The PDK used here is ASAP7 with modified .lib files: the timing, capacitance and power values were changed, while the .lef, .gds and wire RC files are unchanged. All results below are for the modified .lib, and differ from what the original PDK gives.

==> src/rtl/wb_arbiter_if.sv <==
// Writeback bus bundle: three result sources, register-file write port,
// forwarding lookup and contention counter. The arbiter uses the slave modport.
interface wb_arbiter_if;
  logic        alu_valid, fpu_valid, mem_valid;
  logic [4:0]  alu_rd, fpu_rd, mem_rd;
  logic [31:0] alu_data, fpu_data, mem_data;
  logic        alu_ready, fpu_ready, mem_ready;
  logic        w_enable;
  logic [4:0]  w_addr;
  logic [31:0] w_data;
  logic [4:0]  rs1, rs2;
  logic        fwd1_hit, fwd2_hit;
  logic [31:0] fwd1_data, fwd2_data;
  logic [15:0] conflict_cnt;

  modport master (
    output alu_valid, fpu_valid, mem_valid,
    output alu_rd, fpu_rd, mem_rd,
    output alu_data, fpu_data, mem_data,
    output rs1, rs2,
    input  alu_ready, fpu_ready, mem_ready,
    input  w_enable, w_addr, w_data,
    input  fwd1_hit, fwd2_hit, fwd1_data, fwd2_data,
    input  conflict_cnt
  );

  modport slave (
    input  alu_valid, fpu_valid, mem_valid,
    input  alu_rd, fpu_rd, mem_rd,
    input  alu_data, fpu_data, mem_data,
    input  rs1, rs2,
    output alu_ready, fpu_ready, mem_ready,
    output w_enable, w_addr, w_data,
    output fwd1_hit, fwd2_hit, fwd1_data, fwd2_data,
    output conflict_cnt
  );
endinterface

==> src/rtl/wb_arbiter.sv <==
// Round-robin writeback arbiter (alu/fpu/mem -> register file) with 1-cycle write latency.
// Define WB_FORWARD_EN to build the write-to-read forwarding compare logic.
module wb_arbiter (
  input  logic        clk,
  input  logic        rst,
  wb_arbiter_if.slave bus
);

  typedef enum logic [1:0] {
    LAST_ALU = 2'd0,
    LAST_FPU = 2'd1,
    LAST_MEM = 2'd2
  } last_t;

  last_t       r_last;
  last_t       w_last_nxt;
  logic [2:0]  w_valid;
  logic [2:0]  w_gnt;
  logic        w_xfer;
  logic        w_contend;
  logic [4:0]  w_sel_rd;
  logic [31:0] w_sel_data;
  logic        r_we;
  logic [4:0]  r_addr;
  logic [31:0] r_data;
  logic [15:0] r_cnt;

  // bit 0 = alu, bit 1 = fpu, bit 2 = mem throughout
  assign w_valid   = {bus.mem_valid, bus.fpu_valid, bus.alu_valid};
  assign w_xfer    = |w_gnt;
  assign w_contend = (w_valid[0] & w_valid[1]) | (w_valid[0] & w_valid[2]) |
                     (w_valid[1] & w_valid[2]);

  // Round-robin grant search, next-state and selected-source mux
  always_comb begin
    w_gnt      = 3'b000;
    w_last_nxt = r_last;
    w_sel_rd   = 5'd0;
    w_sel_data = 32'd0;
    if (rst) begin
      w_gnt = 3'b000;
    end else begin
      case (r_last)
        LAST_ALU: begin
          if (w_valid[1])      w_gnt = 3'b010;
          else if (w_valid[2]) w_gnt = 3'b100;
          else if (w_valid[0]) w_gnt = 3'b001;
          else                 w_gnt = 3'b000;
        end
        LAST_FPU: begin
          if (w_valid[2])      w_gnt = 3'b100;
          else if (w_valid[0]) w_gnt = 3'b001;
          else if (w_valid[1]) w_gnt = 3'b010;
          else                 w_gnt = 3'b000;
        end
        default: begin
          // An illegal encoding falls back to alu-first so nothing can stall
          if (w_valid[0])      w_gnt = 3'b001;
          else if (w_valid[1]) w_gnt = 3'b010;
          else if (w_valid[2]) w_gnt = 3'b100;
          else                 w_gnt = 3'b000;
        end
      endcase
    end
    case (w_gnt)
      3'b001: begin
        w_last_nxt = LAST_ALU;
        w_sel_rd   = bus.alu_rd;
        w_sel_data = bus.alu_data;
      end
      3'b010: begin
        w_last_nxt = LAST_FPU;
        w_sel_rd   = bus.fpu_rd;
        w_sel_data = bus.fpu_data;
      end
      3'b100: begin
        w_last_nxt = LAST_MEM;
        w_sel_rd   = bus.mem_rd;
        w_sel_data = bus.mem_data;
      end
      default: begin
        w_last_nxt = r_last;
        w_sel_rd   = 5'd0;
        w_sel_data = 32'd0;
      end
    endcase
  end

  // Round-robin state register
  always_ff @(posedge clk) begin
    if (rst) begin
      r_last <= LAST_MEM;
    end else begin
      r_last <= w_last_nxt;
    end
  end

  // Register-file write port and saturating contention counter
  always_ff @(posedge clk) begin
    if (rst) begin
      r_we   <= 1'b0;
      r_addr <= 5'd0;
      r_data <= 32'd0;
      r_cnt  <= 16'd0;
    end else begin
      // Writes to x0 complete the handshake but leave addr/data untouched
      if (w_xfer && (w_sel_rd != 5'd0)) begin
        r_we   <= 1'b1;
        r_addr <= w_sel_rd;
        r_data <= w_sel_data;
      end else begin
        r_we <= 1'b0;
      end
      if (w_contend && (r_cnt != 16'hFFFF)) begin
        r_cnt <= r_cnt + 16'd1;
      end
    end
  end

  assign bus.alu_ready    = w_gnt[0];
  assign bus.fpu_ready    = w_gnt[1];
  assign bus.mem_ready    = w_gnt[2];
  assign bus.w_enable     = r_we;
  assign bus.w_addr       = r_addr;
  assign bus.w_data       = r_data;
  assign bus.conflict_cnt = r_cnt;

`ifdef WB_FORWARD_EN
  logic w_hit1, w_hit2;
  assign w_hit1        = r_we && (r_addr == bus.rs1) && (bus.rs1 != 5'd0);
  assign w_hit2        = r_we && (r_addr == bus.rs2) && (bus.rs2 != 5'd0);
  assign bus.fwd1_hit  = w_hit1;
  assign bus.fwd2_hit  = w_hit2;
  assign bus.fwd1_data = w_hit1 ? r_data : 32'd0;
  assign bus.fwd2_data = w_hit2 ? r_data : 32'd0;
`else
  logic w_unused_rs;
  assign w_unused_rs   = ^{bus.rs1, bus.rs2};
  assign bus.fwd1_hit  = 1'b0;
  assign bus.fwd2_hit  = 1'b0;
  assign bus.fwd1_data = 32'd0;
  assign bus.fwd2_data = 32'd0;
`endif

endmodule

==> src/flat_wrapper.sv <==
// flat-port wrapper written by rule: the top's interface ports become plain ports
module wb_arbiter_flat 
  (clk, rst, bus_alu_valid, bus_fpu_valid, bus_mem_valid, bus_alu_rd, bus_fpu_rd, bus_mem_rd, bus_alu_data, bus_fpu_data, bus_mem_data, bus_rs1, bus_rs2, bus_alu_ready, bus_fpu_ready, bus_mem_ready, bus_w_enable, bus_w_addr, bus_w_data, bus_fwd1_hit, bus_fwd2_hit, bus_fwd1_data, bus_fwd2_data, bus_conflict_cnt);
  wb_arbiter_if bus_i ();
  input  logic clk;
  input  logic rst;
  input wire logic [$bits(bus_i.alu_valid)-1:0] bus_alu_valid;
  input wire logic [$bits(bus_i.fpu_valid)-1:0] bus_fpu_valid;
  input wire logic [$bits(bus_i.mem_valid)-1:0] bus_mem_valid;
  input wire logic [$bits(bus_i.alu_rd)-1:0] bus_alu_rd;
  input wire logic [$bits(bus_i.fpu_rd)-1:0] bus_fpu_rd;
  input wire logic [$bits(bus_i.mem_rd)-1:0] bus_mem_rd;
  input wire logic [$bits(bus_i.alu_data)-1:0] bus_alu_data;
  input wire logic [$bits(bus_i.fpu_data)-1:0] bus_fpu_data;
  input wire logic [$bits(bus_i.mem_data)-1:0] bus_mem_data;
  input wire logic [$bits(bus_i.rs1)-1:0] bus_rs1;
  input wire logic [$bits(bus_i.rs2)-1:0] bus_rs2;
  output wire logic [$bits(bus_i.alu_ready)-1:0] bus_alu_ready;
  output wire logic [$bits(bus_i.fpu_ready)-1:0] bus_fpu_ready;
  output wire logic [$bits(bus_i.mem_ready)-1:0] bus_mem_ready;
  output wire logic [$bits(bus_i.w_enable)-1:0] bus_w_enable;
  output wire logic [$bits(bus_i.w_addr)-1:0] bus_w_addr;
  output wire logic [$bits(bus_i.w_data)-1:0] bus_w_data;
  output wire logic [$bits(bus_i.fwd1_hit)-1:0] bus_fwd1_hit;
  output wire logic [$bits(bus_i.fwd2_hit)-1:0] bus_fwd2_hit;
  output wire logic [$bits(bus_i.fwd1_data)-1:0] bus_fwd1_data;
  output wire logic [$bits(bus_i.fwd2_data)-1:0] bus_fwd2_data;
  output wire logic [$bits(bus_i.conflict_cnt)-1:0] bus_conflict_cnt;
  assign bus_i.alu_valid = bus_alu_valid;
  assign bus_i.fpu_valid = bus_fpu_valid;
  assign bus_i.mem_valid = bus_mem_valid;
  assign bus_i.alu_rd = bus_alu_rd;
  assign bus_i.fpu_rd = bus_fpu_rd;
  assign bus_i.mem_rd = bus_mem_rd;
  assign bus_i.alu_data = bus_alu_data;
  assign bus_i.fpu_data = bus_fpu_data;
  assign bus_i.mem_data = bus_mem_data;
  assign bus_i.rs1 = bus_rs1;
  assign bus_i.rs2 = bus_rs2;
  assign bus_alu_ready = bus_i.alu_ready;
  assign bus_fpu_ready = bus_i.fpu_ready;
  assign bus_mem_ready = bus_i.mem_ready;
  assign bus_w_enable = bus_i.w_enable;
  assign bus_w_addr = bus_i.w_addr;
  assign bus_w_data = bus_i.w_data;
  assign bus_fwd1_hit = bus_i.fwd1_hit;
  assign bus_fwd2_hit = bus_i.fwd2_hit;
  assign bus_fwd1_data = bus_i.fwd1_data;
  assign bus_fwd2_data = bus_i.fwd2_data;
  assign bus_conflict_cnt = bus_i.conflict_cnt;
  wb_arbiter u_core (.clk(clk), .rst(rst), .bus(bus_i));
endmodule
==> config.mk <==
export PLATFORM = asap7
export DESIGN_NAME = wb_arbiter_flat
export DESIGN_NICKNAME = d
export VERILOG_FILES = /design/src/rtl/wb_arbiter_if.sv /design/src/rtl/wb_arbiter.sv /design/src/flat_wrapper.sv
export SDC_FILE = /design/constraint.sdc
export NUM_CORES = 1
export LEC_CHECK = 0
export BUFFER_PORTS_ARGS = -buffer_cell BUFx2_ASAP7_75t_R
export CELL_PAD_IN_SITES_DETAIL_PLACEMENT = 1
export CELL_PAD_IN_SITES_GLOBAL_PLACEMENT = 1
export CORE_MARGIN = 2.5
export CORE_UTILIZATION = 30
export CORNER = WC
export DETAILED_ROUTE_END_ITERATION = 10
export GPL_TIMING_DRIVEN = 0
export PLACE_DENSITY = 0.79
export SLEW_MARGIN = 5
export SYNTH_ARGS = -nofsm -noshare
export SYNTH_HDL_FRONTEND = slang
export SYNTH_SLANG_ARGS = --single-unit
export WC_NLDM_LIB_FILES = /design/modified/asap7sc7p5t_AO_RVT_SS_nldm_211120.lib /design/modified/asap7sc7p5t_INVBUF_RVT_SS_nldm_220122.lib /design/modified/asap7sc7p5t_OA_RVT_SS_nldm_211120.lib /design/modified/asap7sc7p5t_SIMPLE_RVT_SS_nldm_211120.lib /design/modified/asap7sc7p5t_SEQ_RVT_SS_nldm_220123.lib
==> constraint.sdc <==
# times in ps, capacitances in fF
create_clock -name clk -period 1059 [get_ports clk]
set_input_delay 52.95 -clock clk [delete_from_list [all_inputs] [get_ports clk]]
set_output_delay 52.95 -clock clk [all_outputs]
set_load 2 [all_outputs]
==> asap7_excerpts/config.mk <==
# From asap7/config.mk (excerpt)
# The design's config.mk overrides what is set with ?=.
export DONT_USE_CELLS          = *x1p*_ASAP7* *xp*_ASAP7*
export DONT_USE_CELLS          += SDF* ICG*
export PLACE_DENSITY ?= 0.60
export MIN_ROUTING_LAYER       ?= M2
export MIN_CLK_ROUTING_LAYER   ?= M4
export MAX_ROUTING_LAYER       ?= M7
==> asap7_excerpts/tech.lef <==
# From asap7/lef/asap7_tech_1x_201209.lef (excerpt)
LAYER M2
  TYPE ROUTING ;
  DIRECTION HORIZONTAL ;
  WIDTH 0.018 ;
  PITCH 0.045 0.036 ;
END M2
LAYER M3
  TYPE ROUTING ;
  DIRECTION VERTICAL ;
  PITCH 0.036 ;
  WIDTH 0.018 ;
END M3
LAYER M4
  TYPE ROUTING ;
  DIRECTION HORIZONTAL ;
  PITCH 0.048 ;
  WIDTH 0.024 ;
END M4
LAYER M5
  TYPE ROUTING ;
  DIRECTION VERTICAL ;
  PITCH 0.048 ;
  WIDTH 0.024 ;
END M5
LAYER M6
  TYPE ROUTING ;
  DIRECTION HORIZONTAL ;
  PITCH 0.064 ;
  WIDTH 0.032 ;
END M6
LAYER M7
  TYPE ROUTING ;
  DIRECTION VERTICAL ;
  PITCH 0.064 ;
  WIDTH 0.032 ;
  TYPE ROUTING ;
  DIRECTION VERTICAL ;
END M7
# From asap7/lef/asap7sc7p5t_28_R_1x_220121a.lef (excerpt)
SITE asap7sc7p5t
  CLASS CORE ;
  SIZE 0.054 BY 0.270 ;
END asap7sc7p5t
==> asap7_excerpts/setRC.tcl <==
# From asap7/setRC.tcl (excerpt)
# Resistance in kohm and capacitance in fF, per um of wire. Final timing uses extracted values instead.
set_layer_rc -layer M2 -resistance 4.62311E-02 -capacitance 1.84542E-01
set_layer_rc -layer M3 -resistance 3.63251E-02 -capacitance 1.53955E-01
set_layer_rc -layer M4 -resistance 2.03083E-02 -capacitance 1.89434E-01
set_layer_rc -layer M5 -resistance 1.93005E-02 -capacitance 1.71593E-01
set_layer_rc -layer M6 -resistance 1.18619E-02 -capacitance 1.76146E-01
set_layer_rc -layer M7 -resistance 1.25311E-02 -capacitance 1.47030E-01
set_wire_rc -signal -resistance 3.23151E-02 -capacitance 1.73323E-01
set_wire_rc -clock -resistance 5.13971E-02 -capacitance 1.44549E-01
==> asap7_excerpts/modified/cells.lib <==
/* modified .lib (not the original values) */
/* An excerpt, not the whole library; the values are the modified ones that the flow read. Cells:
   for some kinds of gate, the type with the most instances after synthesis of run 1. It also covers
   part of the worst setup path after synthesis of run 1. Some of that path's arcs have their delay
   table, with only the index points near the path's slews and loads. Where several tables fit an
   arc's edges, the slowest sets its delay; tables that set no delay on this path are left out. The
   other tables are samples, cut to their first index points. All files have the units and
   conditions of the first. Everything else is left out. */
/* /design/modified/asap7sc7p5t_AO_RVT_SS_nldm_211120.lib (modified) */
library (asap7sc7p5t_AO_RVT_SS_nldm_211120) {
  delay_model : table_lookup;
  capacitive_load_unit (1,ff);
  leakage_power_unit : "1pW";
  time_unit : "1ps";
  voltage_unit : "1V";
  input_threshold_pct_fall : 50;
  input_threshold_pct_rise : 50;
  nom_voltage : 0.63;
  output_threshold_pct_fall : 50;
  output_threshold_pct_rise : 50;
  slew_lower_threshold_pct_fall : 10;
  slew_lower_threshold_pct_rise : 10;
  slew_upper_threshold_pct_fall : 90;
  slew_upper_threshold_pct_rise : 90;
  lu_table_template (delay_template_7x7_x1) {
    variable_1 : input_net_transition;
    variable_2 : total_output_net_capacitance;
  }
  cell (AO21x1_ASAP7_75t_R) {
    area : 0.08748;
    leakage_power () {
      value : 829.696;
    }
    pin (Y) {
      direction : output;
      function : "(A1 * A2) + (B)";
    }
    pin (A1) {
      direction : input;
      capacitance : 0.421895;
      rise_capacitance : 0.421895;
      fall_capacitance : 0.415789;
    }
    pin (A2) {
      direction : input;
      capacitance : 0.433167;
      rise_capacitance : 0.432971;
      fall_capacitance : 0.433167;
    }
    pin (B) {
      direction : input;
      capacitance : 0.433896;
      rise_capacitance : 0.43078;
      fall_capacitance : 0.433896;
    }
  }
  cell (AO222x2_ASAP7_75t_R) {
    area : 0.17496;
    pin (Y) {
      direction : output;
      function : "(A1 * A2) + (B1 * B2) + (C1 * C2)";
      timing () {
        related_pin : "A2";
        timing_sense : positive_unate;
        timing_type : combinational;
        when : "(A1 * B1 * !B2 * C1 * !C2)";
        cell_fall (delay_template_7x7_x1) {
          index_1 ("20, 40, 80");
          index_2 ("1.44, 2.88, 5.76");
          values ( \
            "119.226, 131.079, 149.522", \
            "125.829, 137.684, 156.115", \
            "138.255, 150.101, 168.427" \
          );
        }
      }
    }
    pin (A1) {
      direction : input;
      capacitance : 0.414816;
      rise_capacitance : 0.411597;
      fall_capacitance : 0.414816;
    }
    pin (A2) {
      direction : input;
      capacitance : 0.390354;
      rise_capacitance : 0.390354;
      fall_capacitance : 0.3895;
    }
    pin (B1) {
      direction : input;
      capacitance : 0.412297;
      rise_capacitance : 0.408663;
      fall_capacitance : 0.412297;
    }
    pin (B2) {
      direction : input;
      capacitance : 0.377398;
      rise_capacitance : 0.377398;
      fall_capacitance : 0.375941;
    }
    pin (C1) {
      direction : input;
      capacitance : 0.448907;
      rise_capacitance : 0.448907;
      fall_capacitance : 0.448095;
    }
    pin (C2) {
      direction : input;
      capacitance : 0.413344;
      rise_capacitance : 0.413344;
      fall_capacitance : 0.408863;
    }
  }
}
/* /design/modified/asap7sc7p5t_INVBUF_RVT_SS_nldm_220122.lib (modified) */
library (asap7sc7p5t_INVBUF_RVT_SS_nldm_211120) {
  lu_table_template (delay_template_7x7_x1) {
    variable_1 : input_net_transition;
    variable_2 : total_output_net_capacitance;
  }
  power_lut_template (power_template_7x7_x1) {
    variable_1 : input_transition_time;
    variable_2 : total_output_net_capacitance;
  }
  cell (BUFx2_ASAP7_75t_R) {
    area : 0.0729;
    leakage_power () {
      value : 1791.61;
    }
    pin (Y) {
      direction : output;
      function : "A";
      internal_power () {
        related_pin : "A";
        rise_power (power_template_7x7_x1) {
          index_1 ("5, 10");
          index_2 ("1.44, 2.88, 5.76");
          values ( \
            "0.134195, 0.140308, 0.145091", \
            "0.13234, 0.138248, 0.143082" \
          );
        }
      }
    }
    pin (A) {
      direction : input;
      capacitance : 0.5065;
      rise_capacitance : 0.5065;
      fall_capacitance : 0.506375;
    }
  }
  cell (BUFx4f_ASAP7_75t_R) {
    area : 0.11664;
    pin (Y) {
      direction : output;
      function : "A";
      timing () {
        related_pin : "A";
        timing_sense : positive_unate;
        timing_type : combinational;
        cell_fall (delay_template_7x7_x1) {
          index_1 ("40, 80, 160");
          index_2 ("2.88, 5.76, 11.52");
          values ( \
            "56.0618, 62.7728, 74.1722", \
            "71.3717, 78.5064, 90.2899", \
            "91.6213, 99.2527, 111.81" \
          );
        }
      }
    }
    pin (A) {
      direction : input;
      capacitance : 0.948612;
      rise_capacitance : 0.948612;
      fall_capacitance : 0.947817;
    }
  }
  cell (INVx1_ASAP7_75t_R) {
    area : 0.04374;
    leakage_power () {
      value : 615.227;
    }
    pin (Y) {
      direction : output;
      function : "!A";
      timing () {
        related_pin : "A";
        timing_sense : negative_unate;
        timing_type : combinational;
        cell_rise (delay_template_7x7_x1) {
          index_1 ("5, 10, 20");
          index_2 ("0.72, 1.44");
          values ( \
            "13.0162, 19.1565", \
            "15.3342, 21.5169", \
            "19.9251, 26.2377" \
          );
        }
      }
    }
    pin (A) {
      direction : input;
      capacitance : 0.578766;
      rise_capacitance : 0.578766;
      fall_capacitance : 0.578112;
    }
  }
}
/* /design/modified/asap7sc7p5t_OA_RVT_SS_nldm_211120.lib (modified) */
library (asap7sc7p5t_OA_RVT_SS_nldm_211120) {
  lu_table_template (delay_template_7x7_x1) {
    variable_1 : input_net_transition;
    variable_2 : total_output_net_capacitance;
  }
  power_lut_template (power_template_7x7_x1) {
    variable_1 : input_transition_time;
    variable_2 : total_output_net_capacitance;
  }
  cell (OA211x2_ASAP7_75t_R) {
    area : 0.11664;
    leakage_power () {
      value : 1728.43;
    }
    pin (Y) {
      direction : output;
      function : "(A1 * B * C) + (A2 * B * C)";
      timing () {
        related_pin : "A2";
        timing_sense : positive_unate;
        timing_type : combinational;
        cell_fall (delay_template_7x7_x1) {
          index_1 ("10, 20, 40");
          index_2 ("1.44, 2.88, 5.76");
          values ( \
            "87.5114, 98.2138, 115.144", \
            "91.7924, 102.47, 119.476", \
            "101.937, 112.613, 129.595" \
          );
        }
      }
      internal_power () {
        related_pin : "C";
        when : "(!A1 * A2 * B)";
        rise_power (power_template_7x7_x1) {
          index_1 ("5, 10");
          index_2 ("1.44, 2.88, 5.76");
          values ( \
            "0.196117, 0.201257, 0.208564", \
            "0.195195, 0.20035, 0.207725" \
          );
        }
      }
    }
    pin (A1) {
      direction : input;
      capacitance : 0.393691;
      rise_capacitance : 0.391547;
      fall_capacitance : 0.393691;
    }
    pin (A2) {
      direction : input;
      capacitance : 0.418821;
      rise_capacitance : 0.418821;
      fall_capacitance : 0.418429;
    }
    pin (B) {
      direction : input;
      capacitance : 0.3175;
      rise_capacitance : 0.3175;
      fall_capacitance : 0.313143;
    }
    pin (C) {
      direction : input;
      capacitance : 0.326386;
      rise_capacitance : 0.326386;
      fall_capacitance : 0.320394;
    }
  }
}
/* /design/modified/asap7sc7p5t_SIMPLE_RVT_SS_nldm_211120.lib (modified) */
library (asap7sc7p5t_SIMPLE_RVT_SS_nldm_211120) {
  lu_table_template (delay_template_7x7_x1) {
    variable_1 : input_net_transition;
    variable_2 : total_output_net_capacitance;
  }
  cell (AND2x2_ASAP7_75t_R) {
    area : 0.08748;
    pin (Y) {
      direction : output;
      function : "(A * B)";
      timing () {
        related_pin : "A";
        timing_sense : positive_unate;
        timing_type : combinational;
        cell_fall (delay_template_7x7_x1) {
          index_1 ("40, 80, 160");
          index_2 ("1.44, 2.88");
          values ( \
            "45.6963, 50.8088", \
            "58.7954, 64.1615", \
            "76.4108, 82.3012" \
          );
        }
      }
    }
    pin (A) {
      direction : input;
      capacitance : 0.290872;
      rise_capacitance : 0.290872;
      fall_capacitance : 0.28415;
    }
    pin (B) {
      direction : input;
      capacitance : 0.318752;
      rise_capacitance : 0.318427;
      fall_capacitance : 0.318752;
    }
  }
  cell (AND3x1_ASAP7_75t_R) {
    area : 0.08748;
    leakage_power () {
      value : 1266.55;
    }
    pin (Y) {
      direction : output;
      function : "(A * B * C)";
    }
    pin (A) {
      direction : input;
      capacitance : 0.356634;
      rise_capacitance : 0.35558;
      fall_capacitance : 0.356634;
    }
    pin (B) {
      direction : input;
      capacitance : 0.332236;
      rise_capacitance : 0.332236;
      fall_capacitance : 0.32629;
    }
    pin (C) {
      direction : input;
      capacitance : 0.331723;
      rise_capacitance : 0.331723;
      fall_capacitance : 0.324627;
    }
  }
  cell (NAND2x1_ASAP7_75t_R) {
    area : 0.08748;
    leakage_power () {
      value : 489.552;
    }
    pin (Y) {
      direction : output;
      function : "(!A) + (!B)";
      timing () {
        related_pin : "A";
        timing_sense : negative_unate;
        timing_type : combinational;
        cell_rise (delay_template_7x7_x1) {
          index_1 ("5, 10, 20");
          index_2 ("0.72, 1.44");
          values ( \
            "21.5876, 28.4327", \
            "23.9588, 30.8627", \
            "29.0607, 35.9227" \
          );
        }
      }
    }
    pin (A) {
      direction : input;
      capacitance : 0.702923;
      rise_capacitance : 0.702923;
      fall_capacitance : 0.678239;
    }
    pin (B) {
      direction : input;
      capacitance : 0.702577;
      rise_capacitance : 0.702508;
      fall_capacitance : 0.702577;
    }
  }
  cell (NOR2x1_ASAP7_75t_R) {
    area : 0.08748;
    leakage_power () {
      value : 1041.45;
    }
    pin (Y) {
      direction : output;
      function : "(!A * !B)";
      timing () {
        related_pin : "B";
        timing_sense : negative_unate;
        timing_type : combinational;
        cell_rise (delay_template_7x7_x1) {
          index_1 ("80, 160, 320");
          index_2 ("2.88, 5.76");
          values ( \
            "61.226, 88.1377", \
            "78.0978, 113.82", \
            "97.9705, 144.888" \
          );
        }
      }
    }
    pin (A) {
      direction : input;
      capacitance : 0.742762;
      rise_capacitance : 0.721343;
      fall_capacitance : 0.742762;
    }
    pin (B) {
      direction : input;
      capacitance : 0.754967;
      rise_capacitance : 0.754967;
      fall_capacitance : 0.753605;
    }
  }
  cell (OR3x1_ASAP7_75t_R) {
    area : 0.08748;
    leakage_power () {
      value : 1237.79;
    }
    pin (Y) {
      direction : output;
      function : "(A) + (B) + (C)";
    }
    pin (A) {
      direction : input;
      capacitance : 0.52172;
      rise_capacitance : 0.52172;
      fall_capacitance : 0.521017;
    }
    pin (B) {
      direction : input;
      capacitance : 0.485358;
      rise_capacitance : 0.479094;
      fall_capacitance : 0.485358;
    }
    pin (C) {
      direction : input;
      capacitance : 0.485853;
      rise_capacitance : 0.477365;
      fall_capacitance : 0.485853;
    }
  }
  cell (OR4x2_ASAP7_75t_R) {
    area : 0.11664;
    pin (Y) {
      direction : output;
      function : "(A) + (B) + (C) + (D)";
      timing () {
        related_pin : "A";
        timing_sense : positive_unate;
        timing_type : combinational;
        cell_fall (delay_template_7x7_x1) {
          index_1 ("20, 40, 80");
          index_2 ("2.88, 5.76");
          values ( \
            "141.374, 163.311", \
            "149.974, 171.919", \
            "170.905, 192.54" \
          );
        }
      }
    }
    pin (A) {
      direction : input;
      capacitance : 0.524785;
      rise_capacitance : 0.524785;
      fall_capacitance : 0.522062;
    }
    pin (B) {
      direction : input;
      capacitance : 0.48238;
      rise_capacitance : 0.476904;
      fall_capacitance : 0.48238;
    }
    pin (C) {
      direction : input;
      capacitance : 0.480126;
      rise_capacitance : 0.473669;
      fall_capacitance : 0.480126;
    }
    pin (D) {
      direction : input;
      capacitance : 0.497121;
      rise_capacitance : 0.488243;
      fall_capacitance : 0.497121;
    }
  }
  cell (TIELOx1_ASAP7_75t_R) {
    area : 0.04374;
    leakage_power () {
      value : 1.14404;
    }
    pin (L) {
      direction : output;
      function : "0";
    }
  }
  cell (XNOR2x2_ASAP7_75t_R) {
    area : 0.16038;
    leakage_power () {
      value : 1771.18;
    }
    pin (Y) {
      direction : output;
      function : "(A * B) + (!A * !B)";
      timing () {
        related_pin : "A";
        timing_sense : positive_unate;
        timing_type : combinational;
        when : "B";
        cell_rise (delay_template_7x7_x1) {
          index_1 ("5, 10");
          index_2 ("1.44, 2.88");
          values ( \
            "44.794, 53.0607", \
            "46.653, 54.9227" \
          );
        }
      }
    }
    pin (A) {
      direction : input;
      capacitance : 0.866103;
      rise_capacitance : 0.865322;
      fall_capacitance : 0.866103;
    }
    pin (B) {
      direction : input;
      capacitance : 0.824439;
      rise_capacitance : 0.824439;
      fall_capacitance : 0.742702;
    }
  }
}
/* /design/modified/asap7sc7p5t_SEQ_RVT_SS_nldm_220123.lib (modified) */
library (asap7sc7p5t_SEQ_RVT_SS_nldm_220123) {
  lu_table_template (delay_template_7x7) {
    variable_1 : input_net_transition;
    variable_2 : total_output_net_capacitance;
  }
  power_lut_template (passive_power_template_7x1) {
    variable_1 : input_transition_time;
  }
  cell (DFFHQNx1_ASAP7_75t_R) {
    area : 0.2916;
    leakage_power () {
      value : 1951.91;
    }
    pin (QN) {
      direction : output;
      function : "IQN";
      timing () {
        related_pin : "CLK";
        timing_sense : non_unate;
        timing_type : rising_edge;
        cell_fall (delay_template_7x7) {
          index_1 ("5, 10");
          index_2 ("1.44, 2.88, 5.76");
          values ( \
            "95.0193, 111.105, 134.524", \
            "97.2439, 113.346, 136.771" \
          );
        }
      }
    }
    pin (CLK) {
      direction : input;
      capacitance : 0.326046;
      rise_capacitance : 0.325994;
      fall_capacitance : 0.326046;
      internal_power () {
        when : "(!D * !QN)";
        fall_power (passive_power_template_7x1) {
          index_1 ("5, 10");
          values ( \
            "0.658901, 0.655831" \
          );
        }
      }
    }
    pin (D) {
      direction : input;
      capacitance : 0.38305;
      rise_capacitance : 0.38305;
      fall_capacitance : 0.37862;
    }
    ff (IQN,IQNN) {
      clocked_on : "CLK";
      next_state : "!D";
    }
  }
}
# results with the modified .lib
* The excerpt's cells in the synthesized netlist of run 1
** Cells by type
- BUFx2 :: number 105, area of all instances 7.654 µm²
- INVx1 :: number 58, area of all instances 2.537 µm²
- DFFHQNx1 :: number 56, area of all instances 16.330 µm²
- OR3x1 :: number 43, area of all instances 3.762 µm²
- AO21x1 :: number 40, area of all instances 3.499 µm²
- OA211x2 :: number 35, area of all instances 4.082 µm²
- AND3x1 :: number 14, area of all instances 1.225 µm²
- AND2x2 :: number 7, area of all instances 0.612 µm²
- NAND2x1 :: number 7, area of all instances 0.612 µm²
- NOR2x1 :: number 7, area of all instances 0.612 µm²
- XNOR2x2 :: number 5, area of all instances 0.802 µm²
- AO222x2 :: number 4, area of all instances 0.700 µm²
- BUFx4f :: number 2, area of all instances 0.233 µm²
- OR4x2 :: number 1, area of all instances 0.117 µm²
- TIELOx1 :: number 1, area of all instances 0.044 µm²
- types not in the excerpt (14) :: number 89, area of all instances 11.824 µm²
- all cells :: number 474, area of all instances 54.646 µm²

* Cell delays on the worst setup path before layout of run 1
OpenSTA, ideal clock, no wires.
** Start of the path
- Kind :: flip-flop to flip-flop
- Clock arrival at the launching flip-flop :: 0.0 ps
** Arcs
- DFFHQNx1 :: arc CLK -> QN, edge in and out rise -> fall, input slew 0.0 ps, load capacitance 2.23 fF, arc delay 101.6 ps, output arrival 101.6 ps
- AND2x2 :: arc A -> Y, edge in and out fall -> fall, input slew 59.3 ps, load capacitance 0.42 fF, arc delay 48.3 ps, output arrival 149.9 ps
- OA211x2 :: arc A2 -> Y, edge in and out fall -> fall, input slew 13.1 ps, load capacitance 2.12 fF, arc delay 93.9 ps, output arrival 243.8 ps
- BUFx4f :: arc A -> Y, edge in and out fall -> fall, input slew 49.0 ps, load capacitance 3.78 fF, arc delay 61.6 ps, output arrival 305.4 ps
- AO222x2 :: arc A2 -> Y, edge in and out fall -> fall, input slew 26.2 ps, load capacitance 0.96 fF, arc delay 117.3 ps, output arrival 422.7 ps
- OR4x2 :: arc A -> Y, edge in and out fall -> fall, input slew 39.0 ps, load capacitance 5.57 fF, arc delay 170.0 ps, output arrival 592.7 ps
- NOR2x1 :: arc B -> Y, edge in and out fall -> rise, input slew 95.6 ps, load capacitance 4.26 fF, arc delay 78.2 ps, output arrival 670.9 ps
- BUFx2 :: arc A -> Y, edge in and out rise -> rise, input slew 107.3 ps, load capacitance 4.25 fF, arc delay 90.4 ps, output arrival 761.3 ps
- OA211x2 :: arc A1 -> Y, edge in and out rise -> rise, input slew 56.2 ps, load capacitance 1.12 fF, arc delay 90.1 ps, output arrival 851.5 ps
- BUFx6f :: arc A -> Y, edge in and out rise -> rise, input slew 36.9 ps, load capacitance 0.38 fF, arc delay 41.5 ps, output arrival 892.9 ps
** At the end point
- Arrival time :: 892.9 ps
- Required time :: 1024.5 ps
- Slack :: 131.6 ps

# results with the modified .lib
==> results of run 1 <==
[critical path, stage by stage, from the launching register on]
cell and delay (ps):
DFFHQNx1 130, AOI21x1 42, OA211x2 112, BUFx4f 71, AO222x2 124, OR4x2 186
NOR2x2 73, BUFx2 100, OA211x2 103, BUFx6f 43
[flip-flops by register name (all words and copies together) (netlist names)]
| signal | cells |
|---|---|
| u_core.bus.w_enable | 1 |
| u_core.bus.w_data | 32 |
| u_core.bus.conflict_cnt | 16 |
| u_core.bus.w_addr | 5 |
| u_core.r_last | 2 |
[worst max-delay path by stage]
stage / from / end / slack [ps] / cells past startpoint
6_report: u_core.r_last[1] / u_core.bus.w_data[29] / 46 / 9
5_1_grt: u_core.r_last[1] / u_core.bus.w_data[29] / 9 / 9
4_1_cts: u_core.r_last[1] / u_core.bus.w_data[29] / 33 / 9
3_5_place_dp: u_core.r_last[1] / u_core.bus.w_data[0] / 2 / 9
3_3_place_gp: u_core.r_last[1] / u_core.bus.w_data[30] / 15 / 9
2_1_floorplan: u_core.r_last[1] / u_core.bus.w_data[0] / 132 / 9
[metrics by stage]
step / std cells / cell area (µm²) / worst slack (ps)
after floorplan: 539 / 57.5 / 132
after global placement: 807 / 72.7 / 14.9
after detailed placement: 807 / 72.7 / 2.05
after CTS: 817 / 74.1 / 33.0
after global routing: 817 / 74.1 / 8.83
final: 817 / 74.1 / 45.6
[power by group]
| group | leakage (nW) | switching (mW) | total (mW) | internal [mW] |
|---|---|---|---|---|
| sequential | 94.7 | 0.00185 | 0.0852 | 0.0833 |
| combinational | 782 | 0.0251 | 0.0635 | 0.0377 |
| clock | 20.4 | 0.0131 | 0.0293 | 0.0161 |
[synth_stat cells, types with 2 or more instances]
cell and n:
OR4x1 6, NOR2x1 7, INVx1 58, BUFx2 105, AND2x2 7, NAND2x1 7
AND3x1 14, DFFHQNx1 56, OR2x2 2, AO22x1 33, AO21x1 40, OA211x2 35
OAI21x1 3, OR5x1 2, OA21x2 2, OR3x1 43, AOI21x1 3, BUFx6f 32
XNOR2x2 5, BUFx4f 2, AO222x2 4
[kinds of logic after synthesis]
family,Yosys count
flip-flops,56
XOR/XNOR,5
AO/OA/AOI/OAI,121
buffers and inverters,200
other,1
AND/OR/NAND/NOR,91
[final cells by class]
cell class | instances | area (µm²) | share of cell area [%]
Tap cell | 98 | 2.86 | 3.86
Clock buffer | 8 | 1.15 | 1.55
Timing Repair Buffer | 172 | 12.5 | 16.9
Multi-Input combinational cell | 217 | 22.7 | 30.7
Tie cell | 66 | 2.89 | 3.90
Buffer | 141 | 12.9 | 17.4
Sequential cell | 56 | 16.3 | 22.0
Inverter | 59 | 2.68 | 3.62
[cells in the final DEF, fill, tap and decap left out]
| master | synthesis | final |
|---|---|---|
| BUFx6f | 32 | 32 |
| OA211x2 | 35 | 35 |
| BUFx2 | 105 | 277 |
| OR4x1 | 6 | 6 |
| BUFx24 | 0 | 1 |
| OR3x1 | 43 | 43 |
| NOR2x1 | 7 | 6 |
| AO222x2 | 4 | 4 |
| AND3x1 | 14 | 14 |
| OAI22x1 | 1 | 1 |
| AOI21x1 | 3 | 3 |
| BUFx4 | 0 | 5 |
| BUFx3 | 1 | 2 |
| OR5x1 | 2 | 2 |
| AND4x1 | 1 | 1 |
| NOR3x1 | 1 | 1 |
| AND2x2 | 7 | 7 |
| OAI21x1 | 3 | 3 |
| AO21x1 | 40 | 40 |
| OR2x2 | 2 | 2 |
| AO22x1 | 33 | 33 |
| BUFx4f | 2 | 3 |
| INVx1 | 58 | 58 |
| TIELOx1 | 1 | 66 |
| INVx8 | 1 | 1 |
| NOR2x2 | 0 | 1 |
| XNOR2x2 | 5 | 5 |
| OR4x2 | 1 | 1 |
| BUFx12f | 1 | 1 |
| NAND2x1 | 7 | 7 |
| DFFHQNx1 | 56 | 56 |
| OA21x2 | 2 | 2 |
[repair_timing]
item / CTS / global route
endpoints found under the hold margin: 3 / 0
gates resized for setup: 1 / 0
setup buffers: 0 / 0
hold buffers: 2 / 0
setup endpoints to repair: 4 / 0
[metal layers]
metal / share of wire, % / wire length [µm]
M4: 22 / 411
M3: 39 / 747
M6: 0 / 0
M7: 0 / 0
M5: 10 / 197
M2: 29 / 542
==> run_results.csv, run 1 <==
group,metric,value,unit
synthesis,synthAdderAreaFrac,0,%
synthesis,synth_async_sr_flop_share,0,%
sta,fmax,0.987,GHz
die,die_x,18.5,µm
cts,cts_sinks,56,
critical_path,crit_type,"reg -> reg",
synthesis,synthSimpleGateAreaFrac,15.0,%
global_routing,grt_busiest_layer,"M3",
cells_and_area,final_layout_size_suffix_gt1_share,52.7,%
critical_path,end_kind,"flip-flop",
cts,cts_root_buffer,"BUFx4",
synthesis,netlist_area,54.6,µm²
critical_path,reg2reg_slack,46,ps
die,initial_core_util,30.7,%
pwr,ir_worst_vdd,0.000644,V
critical_path,reg2reg_depth,9,
global_routing,grt-ovfl-total,0,
synthesis,ys_seq_area_share,29.9,%
die,coreArea,178,µm²
cts,cts_buffers,5,
hold_path,holdPathEnd,"u_core.bus.conflict_cnt[15]",
drt,dr.pass1.iters,4,
placed_design,place.port_buffers,170,
critical_path,required,1167,ps
critical_path,critPathMaxFanout,10,
drt,wl_per_cell,2.32,µm
cts,cts_buffer_depth,2,
status,status,"completed",
cts,clkTransAtPathRegs,58,ps
sta,period_share,95.7,%
drt,vias,4705,
synthesis,yosysWarnings,1,
die,rows,49,
synthesis,synthDistinctLibCells,29,
cts,cts_tree,"built",
pwr,powerDensity,2400,nW/µm²
sta,tightest_slew,159,ps
critical_path,timing.rr.end,"u_core.bus.w_data[29]",
cells_and_area,fillers,1265,
drt,ant_nets,0,
die,die_h,18.5,µm
critical_path,reg2reg_from,"u_core.r_last[1]",
cts,htreeDepth,2,
sta,finalCriticalPeriod,1013,ps
pwr,power_leakage,897,nW
synthesis,synth_compound_area_share,25.0,%
sta,report.final.slew_viol_count,0,
synthesis,synth-xor-area-share,1.47,%
hold_path,holdCritPathClass,"in -> reg",
synthesis,synth_comb_area_leader,"buffers and inverters",
drt,drcViolationCount,0,
synthesis,ys.flop_type,"DFFHQNx1",
placed_design,dp_hpwl,1.68,mm
hold_path,holdPathStages,4,
drt,drtIter0Drc,30,
job,cap_viol_max_count,0,
sta,whs,27.8,ps
die,die_area,342,µm²
critical_path,worstSetupStartpointType,"flip-flop",
cts,clock_latency,129,ps
global_routing,use_m4,8.21,%
cells_and_area,fin_util,41.7,%
cells_and_area,area_growth,35.6,%
pwr,finalPower,0.178,mW
sta,slew_headroom,50.2,%
cells_and_area,final_net_count,844,
die,ios,249,
global_routing,track_usage,6.60,%
sta,hold_viol_final,0,
critical_path,cp.arrival,1122,ps
global_routing,grt_max_degree,18,
global_routing,gr-usage-m2,9.48,%
hold_path,holdCritStartpoint,"rst",
global_routing,use_m3,11.6,%
drt,viasPerCell,5.76,
placed_design,place_congestion,0.559,
synthesis,ys_ff_latch,56,
drt,routed_wl,1.90,mm
cells_and_area,diodes,0,
sta,grt_setup_unrepaired,"false",
synthesis,synth_area_leaders,"DFFHQNx1, BUFx2, BUFx6f",
global_routing,grt_pass1_wl,2.80,mm
sta,setup_violations,0,
synthesis,netlist_instances,474,
global_routing,grt_pass1_vias,5045,
synthesis,synth_top_area_share,29.9,%
sta,fin_tns_setup,0,ps
sta,finalClockSkew,9.50,ps
synthesis,synth_area_leader_cell,"DFFHQNx1",
synthesis,avgSynthCellArea,0.115,µm²
Note: power is estimated with default switching activity, not from simulation.
==> run 2: changes to the inputs <==
- CELL_PAD_IN_SITES_DETAIL_PLACEMENT: 1 -> default
- CELL_PAD_IN_SITES_GLOBAL_PLACEMENT: 1 -> default
- PLACE_DENSITY: 0.79 -> 0.62
# results with the modified .lib
==> run_results.csv, run 2 (same netlist as run 1, synthesis figures left out) <==
group,metric,value,unit
status,status,"completed",
global_routing,grt_pass1_wl,2.58,mm
sta,period_share,95.8,%
sta,grt_setup_unrepaired,"false",
drt,viasPerCell,5.70,
critical_path,worstSetupStartpointType,"flip-flop",
cts,cts_tree,"built",
critical_path,end_kind,"flip-flop",
critical_path,setup.worst_path.start,"u_core.r_last[1]",
sta,slew_headroom,51.0,%
cts,cts_buffers,5,
critical_path,cp.arrival,1123,ps
drt,ant_nets,0,
die,die_h,18.5,µm
drt,vias,4660,
global_routing,track_usage,6.11,%
critical_path,crit_type,"reg -> reg",
pwr,powerDensity,2320,nW/µm²
sta,finalCriticalPeriod,1014,ps
cells_and_area,area_growth,35.0,%
sta,fin_ws,44.6,ps
global_routing,grt_pass1_vias,4533,
die,die_x,18.5,µm
drt,drcViolationCount,0,
placed_design,dp_hpwl,1.56,mm
cts,cts_sinks,56,
cells_and_area,final_cell_mix,"BUFx2, TIELOx1, INVx1",
cts,cts_buffer_depth,2,
sta,fin_tns_setup,0,ps
die,rows,49,
cts,clkTransAtPathRegs,60,ps
cells_and_area,fin_area,73.7,µm²
critical_path,reg2reg_from,"u_core.r_last[1]",
sta,setup_violations,0,
die,coreArea,178,µm²
die,initial_core_util,30.7,%
pwr,ir_worst_vdd,0.000543,V
pwr,power_leakage,889,nW
sta,tightest_slew,157,ps
job,cap_viol_max_count,0,
placed_design,place_ws,7.10,ps
cells_and_area,largest_reg_flops,32,
sta,finalClockSkew,9.71,ps
cts,clock_latency,131,ps
sta,whs,27.7,ps
cts,cts_root_buffer,"BUFx4",
cells_and_area,mostFrequentLayoutCell,"BUFx2",
sta,fmax,0.986,GHz
cells_and_area,final_layout_size_suffix_gt1_share,52.7,%
cts,htreeDepth,2,
hold_path,holdPathStages,4,
cells_and_area,final_net_count,844,
sta,hold_viol_final,0,
critical_path,required,1168,ps
critical_path,critPathMaxFanout,10,
drt,routed_wl,1.78,mm
placed_design,place_area,72.7,µm²
hold_path,holdCritPathClass,"in -> reg",
cts,post-cts-setup-buffers,0,
global_routing,grt_max_degree,18,
placed_design,place.port_buffers,170,
drt,dr.pass1.iters,4,
placed_design,place_congestion,0.550,
cells_and_area,fin_util,41.5,%
cells_and_area,diodes,0,
critical_path,reg2reg_slack,45,ps
critical_path,reg2reg_depth,9,
sta,report.final.slew_viol_count,0,
drt,drtIter0Drc,74,
hold_path,holdCritStartpoint,"rst",
die,die_area,342,µm²
global_routing,grt-ovfl-total,0,
die,ios,249,
drt,wl_per_cell,2.18,µm
==> run 2: cell types whose count changed in the layout (fill, tap and decap cells not counted), sizes merged <==
cell / delta
INV: +1
BUF: -1
==> run 2: stage by stage <==
stage          std cells  total power [mW]
6_report             817             0.171
3_3_place_gp         807             0.151
2_1_floorplan        539             0.136
5_1_grt              817             0.177
3_5_place_dp         807             0.151
4_1_cts              817             0.172
==> run 2: layout make-up <==
type                            instances  area (µm²)
Buffer                                141        12.9
Clock buffer                            7       0.700
Clock inverter                          1       0.102
Fill cell                             956         104
Inverter                               59        2.68
Multi-Input combinational cell        217        22.7
Sequential cell                        56        16.3
Tap cell                               98        2.86
Tie cell                               66        2.89
Timing Repair Buffer                  172        12.5
==> run 2: layer usage <==
metal	vias up	wire length (µm)	GRT usage, %
M4	122	334	6.63
M6	0	0	0
M7	-	0	0
M2	2276	563	9.86
M3	336	720	10.9
M5	2	158	3.03
M1	1924	-	-
==> run 2: critical path, cell delays in order, from the launching register on <==
cell	delay (ps)
DFFHQNx1	129
AOI21x1	44
OA211x2	113
BUFx4f	70
AO222x2	122
OR4x2	187
NOR2x2	75
BUFx2	101
OA211x2	104
BUFx6f	43
==> run 2: worst paths after layout <==
path	endpoint
worst min register to register	u_core.bus.conflict_cnt[15]
worst min-delay path	u_core.bus.conflict_cnt[15]
worst max-delay path	u_core.bus.w_data[31]
worst max register to register	u_core.bus.w_data[31]
==> run 2: power by group <==
part	internal, mW	switching [mW]
sequential	0.0833	0.00177
clock	0.00917	0.0134
combinational	0.0377	0.0248
==> run 2: what timing repair did <==
action,in CTS,in global routing
endpoints found under the setup margin,3,0
endpoints found under the hold margin,3,0
hold buffers,2,0
resized for setup,1,0
==> run 3: changes to the inputs <==
- clock period: 1059 -> 1146 ps (I/O delays scaled with it)
# results with the modified .lib
==> run_results.csv, run 3 (same netlist as run 1, synthesis figures left out) <==
group,metric,value,unit
critical_path,crit_type,"reg -> reg",
cts,clkTransAtPathRegs,60,ps
global_routing,use_m4,6.63,%
placed_design,place.port_buffers,170,
global_routing,grt_max_degree,18,
die,die_x,18.5,µm
cts,clock_latency,131,ps
die,die_h,18.5,µm
cells_and_area,largest_reg_flops,32,
critical_path,required,1255,ps
drt,routed_wl,1.77,mm
sta,finalCriticalPeriod,1058,ps
critical_path,end_kind,"flip-flop",
sta,grt_setup_unrepaired,"false",
sta,finalClockSkew,9.65,ps
placed_design,dp_hpwl,1.56,mm
critical_path,critPathMaxFanout,10,
pwr,power_leakage,888,nW
cts,post-cts-setup-buffers,0,
sta,fin_ws,88.4,ps
placed_design,place_ws,94.1,ps
cells_and_area,final_cell_mix,"BUFx2, TIELOx1, INVx1",
critical_path,crit_chain,"AOI21x1 -> OA211x2 -> BUFx4f -> AO222x2 -> OR4x2 -> NOR2x1 -> BUFx2 -> OA211x2 -> BUFx6f",
cells_and_area,diodes,0,
hold_path,holdCritPathClass,"in -> reg",
pwr,powerDensity,2140,nW/µm²
sta,fmax,0.946,GHz
sta,fin_tns_setup,0,ps
pwr,switching_share,23.3,%
cts,cts_buffer_depth,2,
critical_path,path_delay_family,"compound AO/OA/AOI/OAI gates",
pwr,p_clk_share,13.2,%
pwr,pwr-share-comb,37.0,%
sta,hold_viol_final,0,
global_routing,grt_busiest_layer,"M3",
critical_path,path_buf_inv,3,
die,coreArea,178,µm²
die,ios,249,
cells_and_area,mostFrequentLayoutCell,"BUFx2",
placed_design,dp.cells,807,
cells_and_area,final_layout_size_suffix_gt1_share,52.6,%
cts,cts_root_buffer,"BUFx4",
cells_and_area,area_growth,34.8,%
critical_path,critPathMaxStageDelay,183,ps
pwr,internal-power,0.120,mW
job,cap_viol_max_count,0,
cts,cts.hold.buffers_added,2,
cts,cts_buffers,5,
cts,cts_tree,"built",
drt,vias,4633,
sta,period_share,92.3,%
global_routing,use_m3,10.9,%
die,die_area,342,µm²
sta,slew_headroom,50.8,%
global_routing,grt_pass1_wl,2.58,mm
global_routing,track_usage,6.11,%
status,status,"completed",
cells_and_area,final_net_count,844,
die,initial_core_util,30.7,%
cts,cts_resized,0,
critical_path,worstSetupStartpointType,"flip-flop",
die,rows,49,
pwr,p_switching,0.0368,mW
pwr,ir_worst_vdd,0.000501,V
cells_and_area,stdcell_count,817,
drt,viasPerCell,5.67,
critical_path,crit_path_top_delay_cell,"OR4x2",
global_routing,grt_pass1_vias,4532,
global_routing,gr-usage-m2,9.87,%
global_routing,grt-ovfl-total,0,
cts,cts_sinks,56,
critical_path,crit_top_cell,"OA211x2",
placed_design,place_congestion,0.550,
sta,report.final.slew_viol_count,0,
drt,ant_nets,0,
sta,setup_violations,0,
cts,htreeDepth,2,
drt,drcViolationCount,0,
drt,drtIter0Drc,76,
drt,dr.pass1.iters,4,
pwr,power_frac_seq,49.8,%
sta,tightest_slew,157,ps
drt,wl_per_cell,2.17,µm
critical_path,cp.arrival,1166,ps
[run 3: worst reg2reg max path, stage delays in order (launching register included)]
cell and delay, ps:
DFFHQNx1 129, AOI21x1 44, OA211x2 113, BUFx4f 70
AO222x2 122, OR4x2 183, NOR2x1 110, BUFx2 117
OA211x2 106, BUFx6f 43
[run 3: path summary, 6_finish.rpt]
kind | start | endpoint | slack (ps) | cells past startpoint
max reg2reg | u_core.r_last[1] | u_core.bus.w_data[31] | 88 | 9
max | u_core.r_last[1] | u_core.bus.w_data[31] | 88 | 9
min reg2reg | u_core.bus.conflict_cnt[15] | u_core.bus.conflict_cnt[15] | 111 | 1
min | rst | u_core.bus.conflict_cnt[15] | 32 | 4
[run 3: cell type report]
class	instances	area (µm²)
well taps	98	2.86
tie cells	66	2.89
flip-flops and latches	56	16.3
multi-input cells	217	22.7
clock buffers	7	0.700
repair buffers	172	12.5
plain buffers	141	12.9
inverters	59	2.68
fillers	957	104
clock inverters	1	0.102
[run 3: metal layers]
layer / part of all wire (%) / up-vias / wire [µm]
M1: - / 1924 / -
M3: 40 / 343 / 717
M6: 0 / 0 / 0
M4: 19 / 122 / 336
M2: 32 / 2242 / 561
M7: 0 / - / 0
M5: 8.9 / 2 / 158
[run 3: power by group through the flow]
stage	Combinational (mW)	Clock [mW]	Sequential [mW]
5_1_grt	0.0617	0.0231	0.0790
3_3_place_gp	0.0580	0	0.0815
4_1_cts	0.0587	0.0217	0.0787
2_1_floorplan	0.0440	0	0.0813
6_report	0.0583	0.0209	0.0787
3_5_place_dp	0.0583	0	0.0815
[run 3: metrics by stage]
stage | utilization (%) | power [mW] | hold WS (ps) | area, µm²
6_report | 41.4 | 0.158 | 32.1 | 73.7
5_1_grt | 41.4 | 0.164 | 27.8 | 73.7
4_1_cts | 41.4 | 0.159 | 30.3 | 73.7
3_5_place_dp | 40.9 | 0.140 | 96.9 | 72.7
3_3_place_gp | 40.9 | 0.140 | 96.4 | 72.7
2_1_floorplan | - | 0.125 | 90.3 | 57.5
